$ cat src/rtl/vector_alu_seq_pkg.sv
// Shared types for the single-lane vector ALU: opcode and control-state encodings.
package vector_alu_pkg;

  localparam int op_width_gp = 3;

  typedef enum logic [op_width_gp-1:0] {
    eAdd = 3'd0,
    eSub = 3'd1,
    eMul = 3'd2,
    eMin = 3'd3,
    eMax = 3'd4,
    eAnd = 3'd5,
    eOr  = 3'd6,
    eXor = 3'd7
  } eOp;

  // eOp already owns the name eMul, so the multiply control state is eMulRun.
  typedef enum logic {
    eIdle   = 1'b0,
    eMulRun = 1'b1
  } eState;

endpackage

$ cat src/rtl/vector_alu_seq_if.sv
// Issue (valid/ready) and result (valid/yumi) bundle between a register-file read stage and one ALU lane.
interface vector_alu_seq_if
  import vector_alu_pkg::*;
#(
  parameter int vdw_p = 32
) ();

  logic             v_i;
  logic             ready_o;
  logic [vdw_p-1:0] a_i;
  logic [vdw_p-1:0] b_i;
  eOp               op_i;
  logic             sat_i;
  logic             v_o;
  logic             yumi_i;
  logic [vdw_p-1:0] result_o;
  logic             flag_overflow_o;
  logic             flag_zero_o;
  logic             flag_negative_o;

  modport master (
    output v_i, a_i, b_i, op_i, sat_i, yumi_i,
    input  ready_o, v_o, result_o, flag_overflow_o, flag_zero_o, flag_negative_o
  );

  modport slave (
    input  v_i, a_i, b_i, op_i, sat_i, yumi_i,
    output ready_o, v_o, result_o, flag_overflow_o, flag_zero_o, flag_negative_o
  );

endinterface

$ cat src/rtl/vector_alu_seq_mul_iter.sv
// Sequential unsigned shift-add multiplier: one multiplier bit per cycle through a single adder.
module vector_alu_mul_iter
  import vector_alu_pkg::*;
#(
  parameter  int vdw_p        = 32,
  localparam int cnt_width_lp = $clog2(vdw_p)
) (
  input  logic               clk_i,
  input  logic               reset_n_i,
  input  logic               start_i,
  input  logic               step_i,
  input  logic [vdw_p-1:0]   a_i,
  input  logic [vdw_p-1:0]   b_i,
  output logic               done_o,
  output logic [2*vdw_p-1:0] product_o
);

  localparam logic [cnt_width_lp-1:0] last_cnt_lp = cnt_width_lp'(vdw_p - 1);

  logic [2*vdw_p-1:0]  mcand_q;
  logic [vdw_p-1:0]    mplier_q;
  logic [2*vdw_p-1:0]  acc_q, acc_d;
  logic [cnt_width_lp-1:0] cnt_q;

  // The multiplicand is pre-shifted each step, so the only wide adder is acc + partial.
  assign acc_d     = acc_q + (mplier_q[0] ? mcand_q : '0);
  assign done_o    = step_i && (cnt_q == last_cnt_lp);
  assign product_o = acc_d;

  // NOTE: accumulator and counter are plain flops, not a memory, so they take the async
  // reset; an aborted multiply therefore leaves nothing behind for the next start.
  always_ff @(posedge clk_i or negedge reset_n_i) begin
    // NOTE: sequential state uses <= so every flop samples pre-edge values regardless of order.
    if (!reset_n_i) begin
      mcand_q  <= '0;
      mplier_q <= '0;
      acc_q    <= '0;
      cnt_q    <= '0;
    end else if (start_i) begin
      mcand_q  <= {{vdw_p{1'b0}}, a_i};
      mplier_q <= b_i;
      acc_q    <= '0;
      cnt_q    <= '0;
    end else if (step_i) begin
      mcand_q  <= mcand_q << 1;
      mplier_q <= mplier_q >> 1;
      acc_q    <= acc_d;
      cnt_q    <= cnt_q + 1'b1;
    end
  end

endmodule

$ cat src/rtl/vector_alu_seq.sv
// One vector ALU lane: single-cycle add/sub/min/max/logic, iterative multiply, registered result with yumi hold.
module vector_alu_seq
  import vector_alu_pkg::*;
#(
  parameter int vdw_p = 32
) (
  input  logic             clk_i,
  input  logic             reset_n_i,
  vector_alu_seq_if.slave  alu_io
);

  eState            state_q, state_d;
  logic             v_q, v_d;
  logic [vdw_p-1:0] result_q, result_d;
  logic             ovf_q, ovf_d;
  logic             zero_q, neg_q;
  logic             sat_q;
  logic             load;
  logic             ready, accept;

  logic               mul_start, mul_step, mul_done;
  logic [2*vdw_p-1:0] product;
  logic [vdw_p-1:0]   mul_hi, mul_lo;
  logic               mul_ovf;

  logic [vdw_p:0]   sum_w, diff_w;
  logic             b_lt_a, b_gt_a;
  logic [vdw_p-1:0] alu_res;
  logic             alu_ovf;

  vector_alu_mul_iter #(.vdw_p(vdw_p)) u_mul (
    .clk_i     (clk_i),
    .reset_n_i (reset_n_i),
    .start_i   (mul_start),
    .step_i    (mul_step),
    .a_i       (alu_io.a_i),
    .b_i       (alu_io.b_i),
    .done_o    (mul_done),
    .product_o (product)
  );

  assign mul_hi  = product[2*vdw_p-1:vdw_p];
  assign mul_lo  = product[vdw_p-1:0];
  assign mul_ovf = |mul_hi;

  // NOTE: every always_comb output gets a default first, so no path can infer a latch.
  always_comb begin
    sum_w   = {1'b0, alu_io.a_i} + {1'b0, alu_io.b_i};
    diff_w  = {1'b0, alu_io.a_i} + {1'b0, ~alu_io.b_i} + {{vdw_p{1'b0}}, 1'b1};
    b_lt_a  = $signed(alu_io.b_i) < $signed(alu_io.a_i);
    b_gt_a  = $signed(alu_io.b_i) > $signed(alu_io.a_i);
    alu_res = '0;
    alu_ovf = 1'b0;
    case (alu_io.op_i)
      eAdd: begin
        alu_ovf = sum_w[vdw_p];
        alu_res = (alu_io.sat_i && alu_ovf) ? '1 : sum_w[vdw_p-1:0];
      end
      eSub: begin
        alu_ovf = ~diff_w[vdw_p];
        alu_res = (alu_io.sat_i && alu_ovf) ? '0 : diff_w[vdw_p-1:0];
      end
      // Ties fall through to operand A.
      eMin:    alu_res = b_lt_a ? alu_io.b_i : alu_io.a_i;
      eMax:    alu_res = b_gt_a ? alu_io.b_i : alu_io.a_i;
      eAnd:    alu_res = alu_io.a_i & alu_io.b_i;
      eOr:     alu_res = alu_io.a_i | alu_io.b_i;
      eXor:    alu_res = alu_io.a_i ^ alu_io.b_i;
      default: alu_res = '0;
    endcase
  end

  assign ready  = (state_q == eIdle) && (!v_q || alu_io.yumi_i);
  assign accept = alu_io.v_i && ready;

  always_comb begin
    state_d   = state_q;
    v_d       = v_q;
    load      = 1'b0;
    result_d  = result_q;
    ovf_d     = ovf_q;
    mul_start = 1'b0;
    mul_step  = 1'b0;
    case (state_q)
      eIdle: begin
        if (alu_io.yumi_i) v_d = 1'b0;
        if (accept) begin
          if (alu_io.op_i == eMul) begin
            mul_start = 1'b1;
            state_d   = eMulRun;
          end else begin
            v_d      = 1'b1;
            load     = 1'b1;
            result_d = alu_res;
            ovf_d    = alu_ovf;
          end
        end
      end
      eMulRun: begin
        mul_step = 1'b1;
        if (mul_done) begin
          state_d  = eIdle;
          v_d      = 1'b1;
          load     = 1'b1;
          result_d = (sat_q && mul_ovf) ? '1 : mul_lo;
          ovf_d    = mul_ovf;
        end
      end
      default: state_d = eIdle;
    endcase
  end

  // Zero/negative are captured only on load so they track the held result, not the live datapath.
  always_ff @(posedge clk_i or negedge reset_n_i) begin
    if (!reset_n_i) begin
      state_q  <= eIdle;
      v_q      <= 1'b0;
      result_q <= '0;
      ovf_q    <= 1'b0;
      zero_q   <= 1'b0;
      neg_q    <= 1'b0;
      sat_q    <= 1'b0;
    end else begin
      state_q <= state_d;
      v_q     <= v_d;
      if (mul_start) sat_q <= alu_io.sat_i;
      if (load) begin
        result_q <= result_d;
        ovf_q    <= ovf_d;
        zero_q   <= (result_d == '0);
        neg_q    <= result_d[vdw_p-1];
      end
    end
  end

  assign alu_io.ready_o         = ready;
  assign alu_io.v_o             = v_q;
  assign alu_io.result_o        = result_q;
  assign alu_io.flag_overflow_o = ovf_q;
  assign alu_io.flag_zero_o     = zero_q;
  assign alu_io.flag_negative_o = neg_q;

  a_yumi_needs_valid: assert property (@(posedge clk_i) disable iff (!reset_n_i)
    alu_io.yumi_i |-> v_q);

  a_op_known: assert property (@(posedge clk_i) disable iff (!reset_n_i)
    alu_io.v_i |-> !$isunknown(alu_io.op_i));

endmodule

$ cat src/flat_wrapper.sv
// flat-port wrapper written by rule: the top's interface ports become plain ports
module vector_alu_seq_flat import vector_alu_pkg::*;
#(
  parameter int vdw_p = 32
)
  (clk_i, reset_n_i, alu_io_v_i, alu_io_a_i, alu_io_b_i, alu_io_op_i, alu_io_sat_i, alu_io_yumi_i, alu_io_ready_o, alu_io_v_o, alu_io_result_o, alu_io_flag_overflow_o, alu_io_flag_zero_o, alu_io_flag_negative_o);
  vector_alu_seq_if #(.vdw_p(vdw_p)) alu_io_i ();
  input  logic clk_i;
  input  logic reset_n_i;
  input wire logic [$bits(alu_io_i.v_i)-1:0] alu_io_v_i;
  input wire logic [$bits(alu_io_i.a_i)-1:0] alu_io_a_i;
  input wire logic [$bits(alu_io_i.b_i)-1:0] alu_io_b_i;
  input wire logic [$bits(alu_io_i.op_i)-1:0] alu_io_op_i;
  input wire logic [$bits(alu_io_i.sat_i)-1:0] alu_io_sat_i;
  input wire logic [$bits(alu_io_i.yumi_i)-1:0] alu_io_yumi_i;
  output wire logic [$bits(alu_io_i.ready_o)-1:0] alu_io_ready_o;
  output wire logic [$bits(alu_io_i.v_o)-1:0] alu_io_v_o;
  output wire logic [$bits(alu_io_i.result_o)-1:0] alu_io_result_o;
  output wire logic [$bits(alu_io_i.flag_overflow_o)-1:0] alu_io_flag_overflow_o;
  output wire logic [$bits(alu_io_i.flag_zero_o)-1:0] alu_io_flag_zero_o;
  output wire logic [$bits(alu_io_i.flag_negative_o)-1:0] alu_io_flag_negative_o;
  assign alu_io_i.v_i = alu_io_v_i;
  assign alu_io_i.a_i = alu_io_a_i;
  assign alu_io_i.b_i = alu_io_b_i;
  assign alu_io_i.op_i = alu_io_op_i;
  assign alu_io_i.sat_i = alu_io_sat_i;
  assign alu_io_i.yumi_i = alu_io_yumi_i;
  assign alu_io_ready_o = alu_io_i.ready_o;
  assign alu_io_v_o = alu_io_i.v_o;
  assign alu_io_result_o = alu_io_i.result_o;
  assign alu_io_flag_overflow_o = alu_io_i.flag_overflow_o;
  assign alu_io_flag_zero_o = alu_io_i.flag_zero_o;
  assign alu_io_flag_negative_o = alu_io_i.flag_negative_o;
  vector_alu_seq #(.vdw_p(vdw_p)) u_core (.clk_i(clk_i), .reset_n_i(reset_n_i), .alu_io(alu_io_i));
endmodule
$ cat config.mk
export PLATFORM = ihp-sg13g2
export DESIGN_NAME = vector_alu_seq_flat
export DESIGN_NICKNAME = d
export VERILOG_FILES = /design/src/rtl/vector_alu_seq_pkg.sv /design/src/rtl/vector_alu_seq_if.sv /design/src/rtl/vector_alu_seq_mul_iter.sv /design/src/rtl/vector_alu_seq.sv /design/src/flat_wrapper.sv
export SDC_FILE = /design/constraint.sdc
export NUM_CORES = 1
export LEC_CHECK = 0
export BUFFER_PORTS_ARGS = -buffer_cell sg13g2_buf_2
export CELL_PAD_IN_SITES_DETAIL_PLACEMENT = 0
export CELL_PAD_IN_SITES_GLOBAL_PLACEMENT = 1
export CORE_UTILIZATION = 44
export DETAILED_ROUTE_END_ITERATION = 8
export MAX_ROUTING_LAYER = Metal4
export PLACE_DENSITY = 0.89
export SETUP_SLACK_MARGIN = 0.4
export SYNTH_ARGS = -nofsm -noshare
export SYNTH_HDL_FRONTEND = slang
export SYNTH_SLANG_ARGS = --single-unit
$ cat constraint.sdc
create_clock -name clk_i -period 3.3 [get_ports clk_i]
set_input_delay 0.66 -clock clk_i [delete_from_list [all_inputs] [get_ports clk_i]]
set_output_delay 0.66 -clock clk_i [all_outputs]
set_load 0.01 [all_outputs]
==> key figures, run 1 <==
Status
  • Status: finished with violations
  • Violated checks: negative setup slack

Finish
  • Multi-input gate area: 26,740 sq um
  • Most frequent cells in the layout: buf_1, nand2_1, o21ai_1
  • Area Overhead vs Synth: 19.17%
  • Layout cell share with drive strength beyond 1: 7.441%
  • Fin nets: 4,506
  • FILL cells: 5,578
  • Commonest non-fill, non-tap cell in the layout: buf_1
  • Storage cell area: 9898 sq um
  • Diodes inserted: 0
  • Finished Cell Area: 49,410 sq um

Yosys
  • Synthesized Nets: 3,636
  • Avg Inst Size Synth: 11.63 sq um
  • #FFs+latches synth: 202
  • Main flop type after synthesis: dfrbpq_1
  • Synth area leader: dfrbpq_1
  • Synth area leaders: dfrbpq_1, o21ai_1, nand2_1
  • Cell area after synthesis: 41,460 sq um
  • Yosys warnings: 1
  • Sequential fraction of the synthesis area: 23.87%
  • Post-synth cell types: 38
  • Top-area cell type share of the netlist area: 23.87%
  • Syn Inst Count: 3,564

Run
  • MaxCap Viol Count: 0

Floorplanning
  • Row count: 80
  • Initial core utilization: 44.77%
  • Die Area: 116,900 sq um
  • Tap cells: 0
  • Core ar.: 92,610 sq um
  • Die height: 342.0 um
  • IO Pins: 109
  • Die Wd: 342.0 um

Place
  • DP Worst Slack: -0.5093 ns
  • Post-DP HPWL: 93,770 um
  • IO buf count: 108
  • GPL Wtd Cong: 0.6935
  • Placed instance area: 47,120 sq um

STA
  • Final worst slack: -0.3588 ns
  • Endpoints failing setup: 3
  • RSZ-0062 raised after global routing: yes
  • Tightest Pin Transition: 0.5977 ns
  • Pins over their fanout limit: 0
  • Max-slew headroom: 76.16%
  • Post-layout min period: 3.659 ns
  • Fin crit share: 110.9%
  • Clock Skew: 0.01088 ns
  • Setup Total Neg Slack: -0.4510 ns
  • Fin. max-slew vios: 0
  • Max Fclk: 273.3 MHz
  • Final hold vios: 0

Power and ir drop
  • PD cells: 275.1 nW/um^2
  • Leakage: 2922 nW
  • VDD IR max: 10.24 mV

Setup path
  • Worst R2R End: u_core.alu_io.flag_zero_o
  • Worst reg-to-reg setup slack: -0.36 ns
  • Worst EP arrival: 3.80 ns
  • Reg2reg start: u_core.u_mul.mplier_q[0]
  • Crit path from: u_core.u_mul.mplier_q[0]
  • Critical Path Max Stage Delay: 0.29 ns
  • Required time of the worst setup path: 3.44 ns
  • R2R cell count: 26
  • Startpoint types: register
  • CP top delay family: simple AND/OR/NAND/NOR gates
  • Critical Path End Type: register
  • Kind of critical path: reg2reg
  • Critical-path cell with the highest stage delay: or4_1
  • Crit-path max FO: 8
  • CP bufs+invs: 8

Hold path
  • Hold Crit Class: reg2reg
  • Hold depth: 2
  • Hold path startpoint: u_core.u_mul.mplier_q[8]
  • Worst Hold Path EP: u_core.u_mul.mplier_q[8]

Clock network
  • CTS tree: done
  • Clock Latency Late Sink: 0.27 ns
  • Clock buffer count from CTS: 31
  • Root buf cell: buf_16
  • Longest Clk Path Bufs: 3
  • Hold_buf cts: 0
  • H-tree levels: 2
  • Clock slew at reported path FFs: 0.03 ns
  • CTS sink count: 202

Global route
  • Vias in the first global route: 26,929
  • Metal4 usage: 1.176%
  • Gr busiest metal: Metal2
  • First-pass GRT wire length: 175,900 um
  • Total Routing Usage GR: 17.07%
  • Grt total ovfl: 0
  • Grt Metal2 use: 29.60%
  • Initial antenna violation count: 1
  • GR Metal3 Demand/Resource: 19.75%
  • Largest net degree at the start of global routing: 9

Route
  • DRC: 0
  • Vias: 28,482
  • Pre-antenna DRT Iters: 5
  • Drt via density: 6.422
  • Post-DRT Antenna Nets: 0
  • DRT iter0 DRCs: 2,276
  • WL/cell: 25.81 um
  • Routed Wire Length: 114,500 um
how the worst max path moves through the flow:
| stage | endpoint | slack (ns) | cells after the start |
|---|---|---|---|
| finish | u_core.alu_io.flag_zero_o | -0.36 | 26 |
| global route | u_core.alu_io.flag_zero_o | -0.63 | 24 |
| detailed placement | u_core.alu_io.flag_zero_o | -0.51 | 25 |
| floorplan | u_core.alu_io.flag_zero_o | 0.18 | 22 |
| global placement | u_core.alu_io.flag_zero_o | -0.45 | 22 |
| CTS | u_core.alu_io.flag_zero_o | -0.32 | 26 |
cells in the mapped netlist (all sizes together), types with 96 or more instances:
library cell / number
xnor2: 116
a21oi: 248
o21ai: 388
buf: 466
inv: 148
a22oi: 160
nand2: 483
dfrbpq: 202
nor2: 305
nor3: 96
and2: 100
nand3: 175
logic make-up (layout without fill, tap and decap cells):
logic type,Yosys count,in the layout,synth area share [%]
multiplexers,17,17,0.7441
XOR/XNOR,195,195,6.828
flip-flops,202,202,23.87
AO/OA/AOI/OAI,959,959,23.55
AND/OR/NAND/NOR,1577,1577,32.97
buffers and inverters,614,1485,12.04
power breakdown:
| group | total, mW | internal [mW] | switching [mW] |
|---|---|---|---|
| clock | 2.33 | 1.50 | 0.833 |
| combinational | 5.98 | 2.49 | 3.48 |
| sequential | 5.28 | 4.60 | 0.679 |
state kept, by name (all words and copies together), names as in the netlist:
| register | flops |
|---|---|
| u_core.u_mul.mplier_q | 32 |
| u_core.alu_io.flag_overflow_o | 1 |
| u_core.alu_io.result_o | 31 |
| u_core.u_mul.mcand_q | 64 |
| u_core.alu_io.flag_zero_o | 1 |
| u_core.state_q | 1 |
| u_core.alu_io.v_o | 1 |
| u_core.sat_q | 1 |
| u_core.u_mul.cnt_q | 5 |
| u_core.u_mul.acc_q | 64 |
| u_core.alu_io.flag_negative_o | 1 |
per-layer routing:
| metal | vias to the layer above | routed length [um] |
|---|---|---|
| Metal1 | 14093 | - |
| Metal2 | 12974 | 53630 |
| Metal3 | 1415 | 50510 |
| Metal4 | 0 | 10320 |
| Metal5 | - | 0 |
stage by stage:
| step | total power, mW | std cells | hold slack (ns) | utilization [%] |
|---|---|---|---|---|
| after floorplan | 8.922 | 3564 | 0.2667 | - |
| after global placement | 10.81 | 4347 | 0.2770 | 50.88 |
| after detailed placement | 10.93 | 4348 | 0.2785 | 50.89 |
| after CTS | 13.36 | 4404 | 0.2872 | 52.92 |
| after global routing | 14.32 | 4435 | 0.3044 | 53.35 |
| final | 13.59 | 4435 | 0.2873 | 53.35 |
worst min-delay path, cell delays in order (launching register included):
cell and delay (ns):
dfrbpq_1 0.18, nand2_1 0.04, nand2_1 0.04
area by class of cell:
class | instances | share of cell area (%)
multi-input combinational | 2748 | 54.13
clock buffer | 34 | 3.121
timing repair buffer | 1303 | 21.08
inverter | 148 | 1.641
sequential | 202 | 20.03
repair_timing:
| action | in CTS | in global routing |
|---|---|---|
| endpoints found under the setup margin | 34 | 34 |
| pin swaps | 35 | 54 |
| resized for setup | 22 | 26 |
| setup buffers | 22 | 31 |
Note: power is estimated with default switching activity, not from simulation.
==> run 2: changes to the inputs <==
--- a/config.mk
+++ b/config.mk
@@ -6,12 +6,11 @@
 export NUM_CORES = 1
 export LEC_CHECK = 0
 export BUFFER_PORTS_ARGS = -buffer_cell sg13g2_buf_2
-export CELL_PAD_IN_SITES_DETAIL_PLACEMENT = 0
-export CELL_PAD_IN_SITES_GLOBAL_PLACEMENT = 1
-export CORE_UTILIZATION = 44
+export CAP_MARGIN = 0
+export CORE_UTILIZATION = 52
 export DETAILED_ROUTE_END_ITERATION = 8
 export MAX_ROUTING_LAYER = Metal4
-export PLACE_DENSITY = 0.89
+export PLACE_DENSITY = 0.82
 export SETUP_SLACK_MARGIN = 0.4
 export SYNTH_ARGS = -nofsm -noshare
 export SYNTH_HDL_FRONTEND = slang
==> key figures, run 2 (synthesized netlist as in run 1, its figures left out) <==
Route
  • Pre-antenna DRT Iters: 5 (unchanged)
  • DRT iter0 DRCs: 2,882 (+27%)
  • WL/cell: 25.86 um (+0.21%)
  • Post-DRT Antenna Nets: 0 (unchanged)
  • Routed Wire Length: 114,700 um (+0.25%)
  • Drt via density: 6.644 (+3.5%)
  • Vias: 29,478 (+3.5%)
  • DRC: 0 (unchanged)

Place
  • GPL Wtd Cong: 0.6962 (+0.39%)
  • IO buf count: 108 (unchanged)
  • Placed instance area: 47,030 sq um (-0.19%)
  • Post-DP HPWL: 89,860 um (-4.2%)
  • DP Worst Slack: -0.3569 ns (+0.1524 ns)
  • Placed insts: 4,328 (-0.46%)

Finish
  • FILL cells: 4,202 (-25%)
  • Fin util: 62.83% (+9.5 points)
  • Non-filler cells, final: 4,437 (+0.045%)
  • Diodes inserted: 0 (unchanged)
  • Most frequent cells in the layout: buf_1, nand2_1, o21ai_1
  • Fin nets: 4,507 (+0.022%)
  • Finished Cell Area: 49,520 sq um (+0.22%)
  • Area Overhead vs Synth: 19.44%
  • Largest regs: u_core.u_mul.acc_q: 64 flops, u_core.u_mul.mcand_q: 64 flops, u_core.u_mul.mplier_q: 32 flops
  • Commonest non-fill, non-tap cell in the layout: buf_1
  • Layout cell share with drive strength beyond 1: 7.843% (+0.40 points)

Floorplanning
  • IO Pins: 109 (unchanged)
  • Die height: 317.4 um (-7.2%)
  • Core ar.: 78,810 sq um (-15%)
  • Row count: 74 (-7.5%)
  • Initial core utilization: 52.61% (+7.8 points)
  • Tap cells: 0 (unchanged)
  • Die Wd: 317.4 um (-7.2%)
  • Die Area: 100,700 sq um (-14%)

Status
  • Violated checks: negative setup slack
  • Status: finished with violations

Global route
  • Vias in the first global route: 27,269 (+1.3%)
  • First-pass GRT wire length: 176,500 um (+0.37%)
  • Grt total ovfl: 0 (unchanged)
  • Largest net degree at the start of global routing: 9 (unchanged)
  • Initial antenna violation count: 0 (-1)
  • Total Routing Usage GR: 19.67% (+2.6 points)

Clock network
  • Hold_buf cts: 0 (unchanged)
  • H-tree levels: 2 (unchanged)
  • Clock slew at reported path FFs: 0.03 ns (about the same)
  • CTS tree: done
  • Clock Latency Late Sink: 0.27 ns (about the same)
  • Clock buffer count from CTS: 31 (unchanged)
  • Longest Clk Path Bufs: 3 (unchanged)
  • Root buf cell: buf_16
  • CTS sink count: 202 (unchanged)

Power and ir drop
  • Leakage: 2114 nW (-28%)
  • PD cells: 277.4 nW/um^2 (+0.82%)
  • Total power: 13.74 mW (+1.0%)
  • VDD IR max: 6.586 mV (-36%)

STA
  • Post-layout min period: 4.126 ns (+0.4675 ns)
  • Clock Skew: 0.01277 ns (+0.001897 ns)
  • Tightest Pin Transition: 0.6041 ns (+0.006433 ns)
  • Final worst slack: -0.8264 ns (-0.4675 ns)
  • Final hold vios: 0 (unchanged)
  • Max Fclk: 242.3 MHz (-11%)
  • RSZ-0062 raised after global routing: yes
  • Worst-case hold slack: 0.2905 ns (+0.003196 ns)
  • Setup Total Neg Slack: -3.368 ns (-2.917 ns)
  • Endpoints failing setup: 24 (+21)
  • Fin. max-slew vios: 0 (unchanged)
  • Pins over their fanout limit: 0 (unchanged)
  • Max-slew headroom: 75.91% (-0.26 points)
  • Fin crit share: 125.0% (+14 points)

Setup path
  • Startpoint types: register
  • CP bufs+invs: 33 (+25)
  • Worst EP arrival: 4.26 ns (+0.46 ns)
  • Critical-path cell with the highest stage delay: dfrbpq_2
  • Crit-path max FO: 8 (unchanged)
  • Crit path top cell by count: buf_2
  • CP top delay family: buffers and inverters
  • Critical Path End Type: register
  • Critical Path Max Stage Delay: 0.20 ns (-0.09 ns)
  • Kind of critical path: reg2reg
  • Required time of the worst setup path: 3.44 ns (about the same)

Run
  • MaxCap Viol Count: 0 (unchanged)

Hold path
  • Hold Crit Class: reg2reg
run 2: worst register-to-register path, delay by kind of cell, from the launching register on:
kind	cells	stage delay (ns)
AO/OA/AOI/OAI	4	0.50
buffers and inverters	33	2.51
flip-flops	1	0.20
AND/OR/NAND/NOR	6	0.78
run 2: path summary, 6_finish.rpt:
check / cells past startpoint / slack, ns / startpoint / endpoint
worst max-delay path: 43 / -0.83 / u_core.u_mul.mplier_q[0] / u_core.u_mul.acc_q[55]
worst min-delay path: 2 / 0.29 / u_core.u_mul.mplier_q[8] / u_core.u_mul.mplier_q[8]
worst max register to register: 43 / -0.83 / u_core.u_mul.mplier_q[0] / u_core.u_mul.acc_q[55]
worst min register to register: 2 / 0.29 / u_core.u_mul.mplier_q[8] / u_core.u_mul.mplier_q[8]
max in group asynchronous: 5 / 1.66 / reset_n_i / u_core.alu_io.v_o
min in group asynchronous: 1 / 0.62 / reset_n_i / u_core.u_mul.mplier_q[30]
run 2: where the power goes:
part,internal [mW],switching [mW]
clock network,1.50,0.801
logic,2.56,3.57
registers,4.60,0.702
run 2: routing by layer:
metal   vias to the layer above  wire (um)  share of wire [%]  track usage [%]
Metal1                    14073          -                  -                -
Metal4                        0      14030                 12            1.640
Metal2                    13232      50890                 44            34.59
Metal5                        -          0                  0                -
Metal3                     2173      49830                 43            22.11
run 2: final cells by class:
class                   instances  area [sq um]  area share [%]
clock inverters                 1         5.443         0.01099
repair buffers               1304         10500           21.20
flip-flops and latches        202          9898           19.99
clock buffers                  34          1542           3.114
multi-input cells            2748         26770           54.05
inverters                     148         811.0           1.638
run 2: timing repair:
item                                    CTS  global route
endpoints found under the setup margin   33            35
pin swaps                                56            21
setup buffers                            60            14
gates resized for setup                  38            28
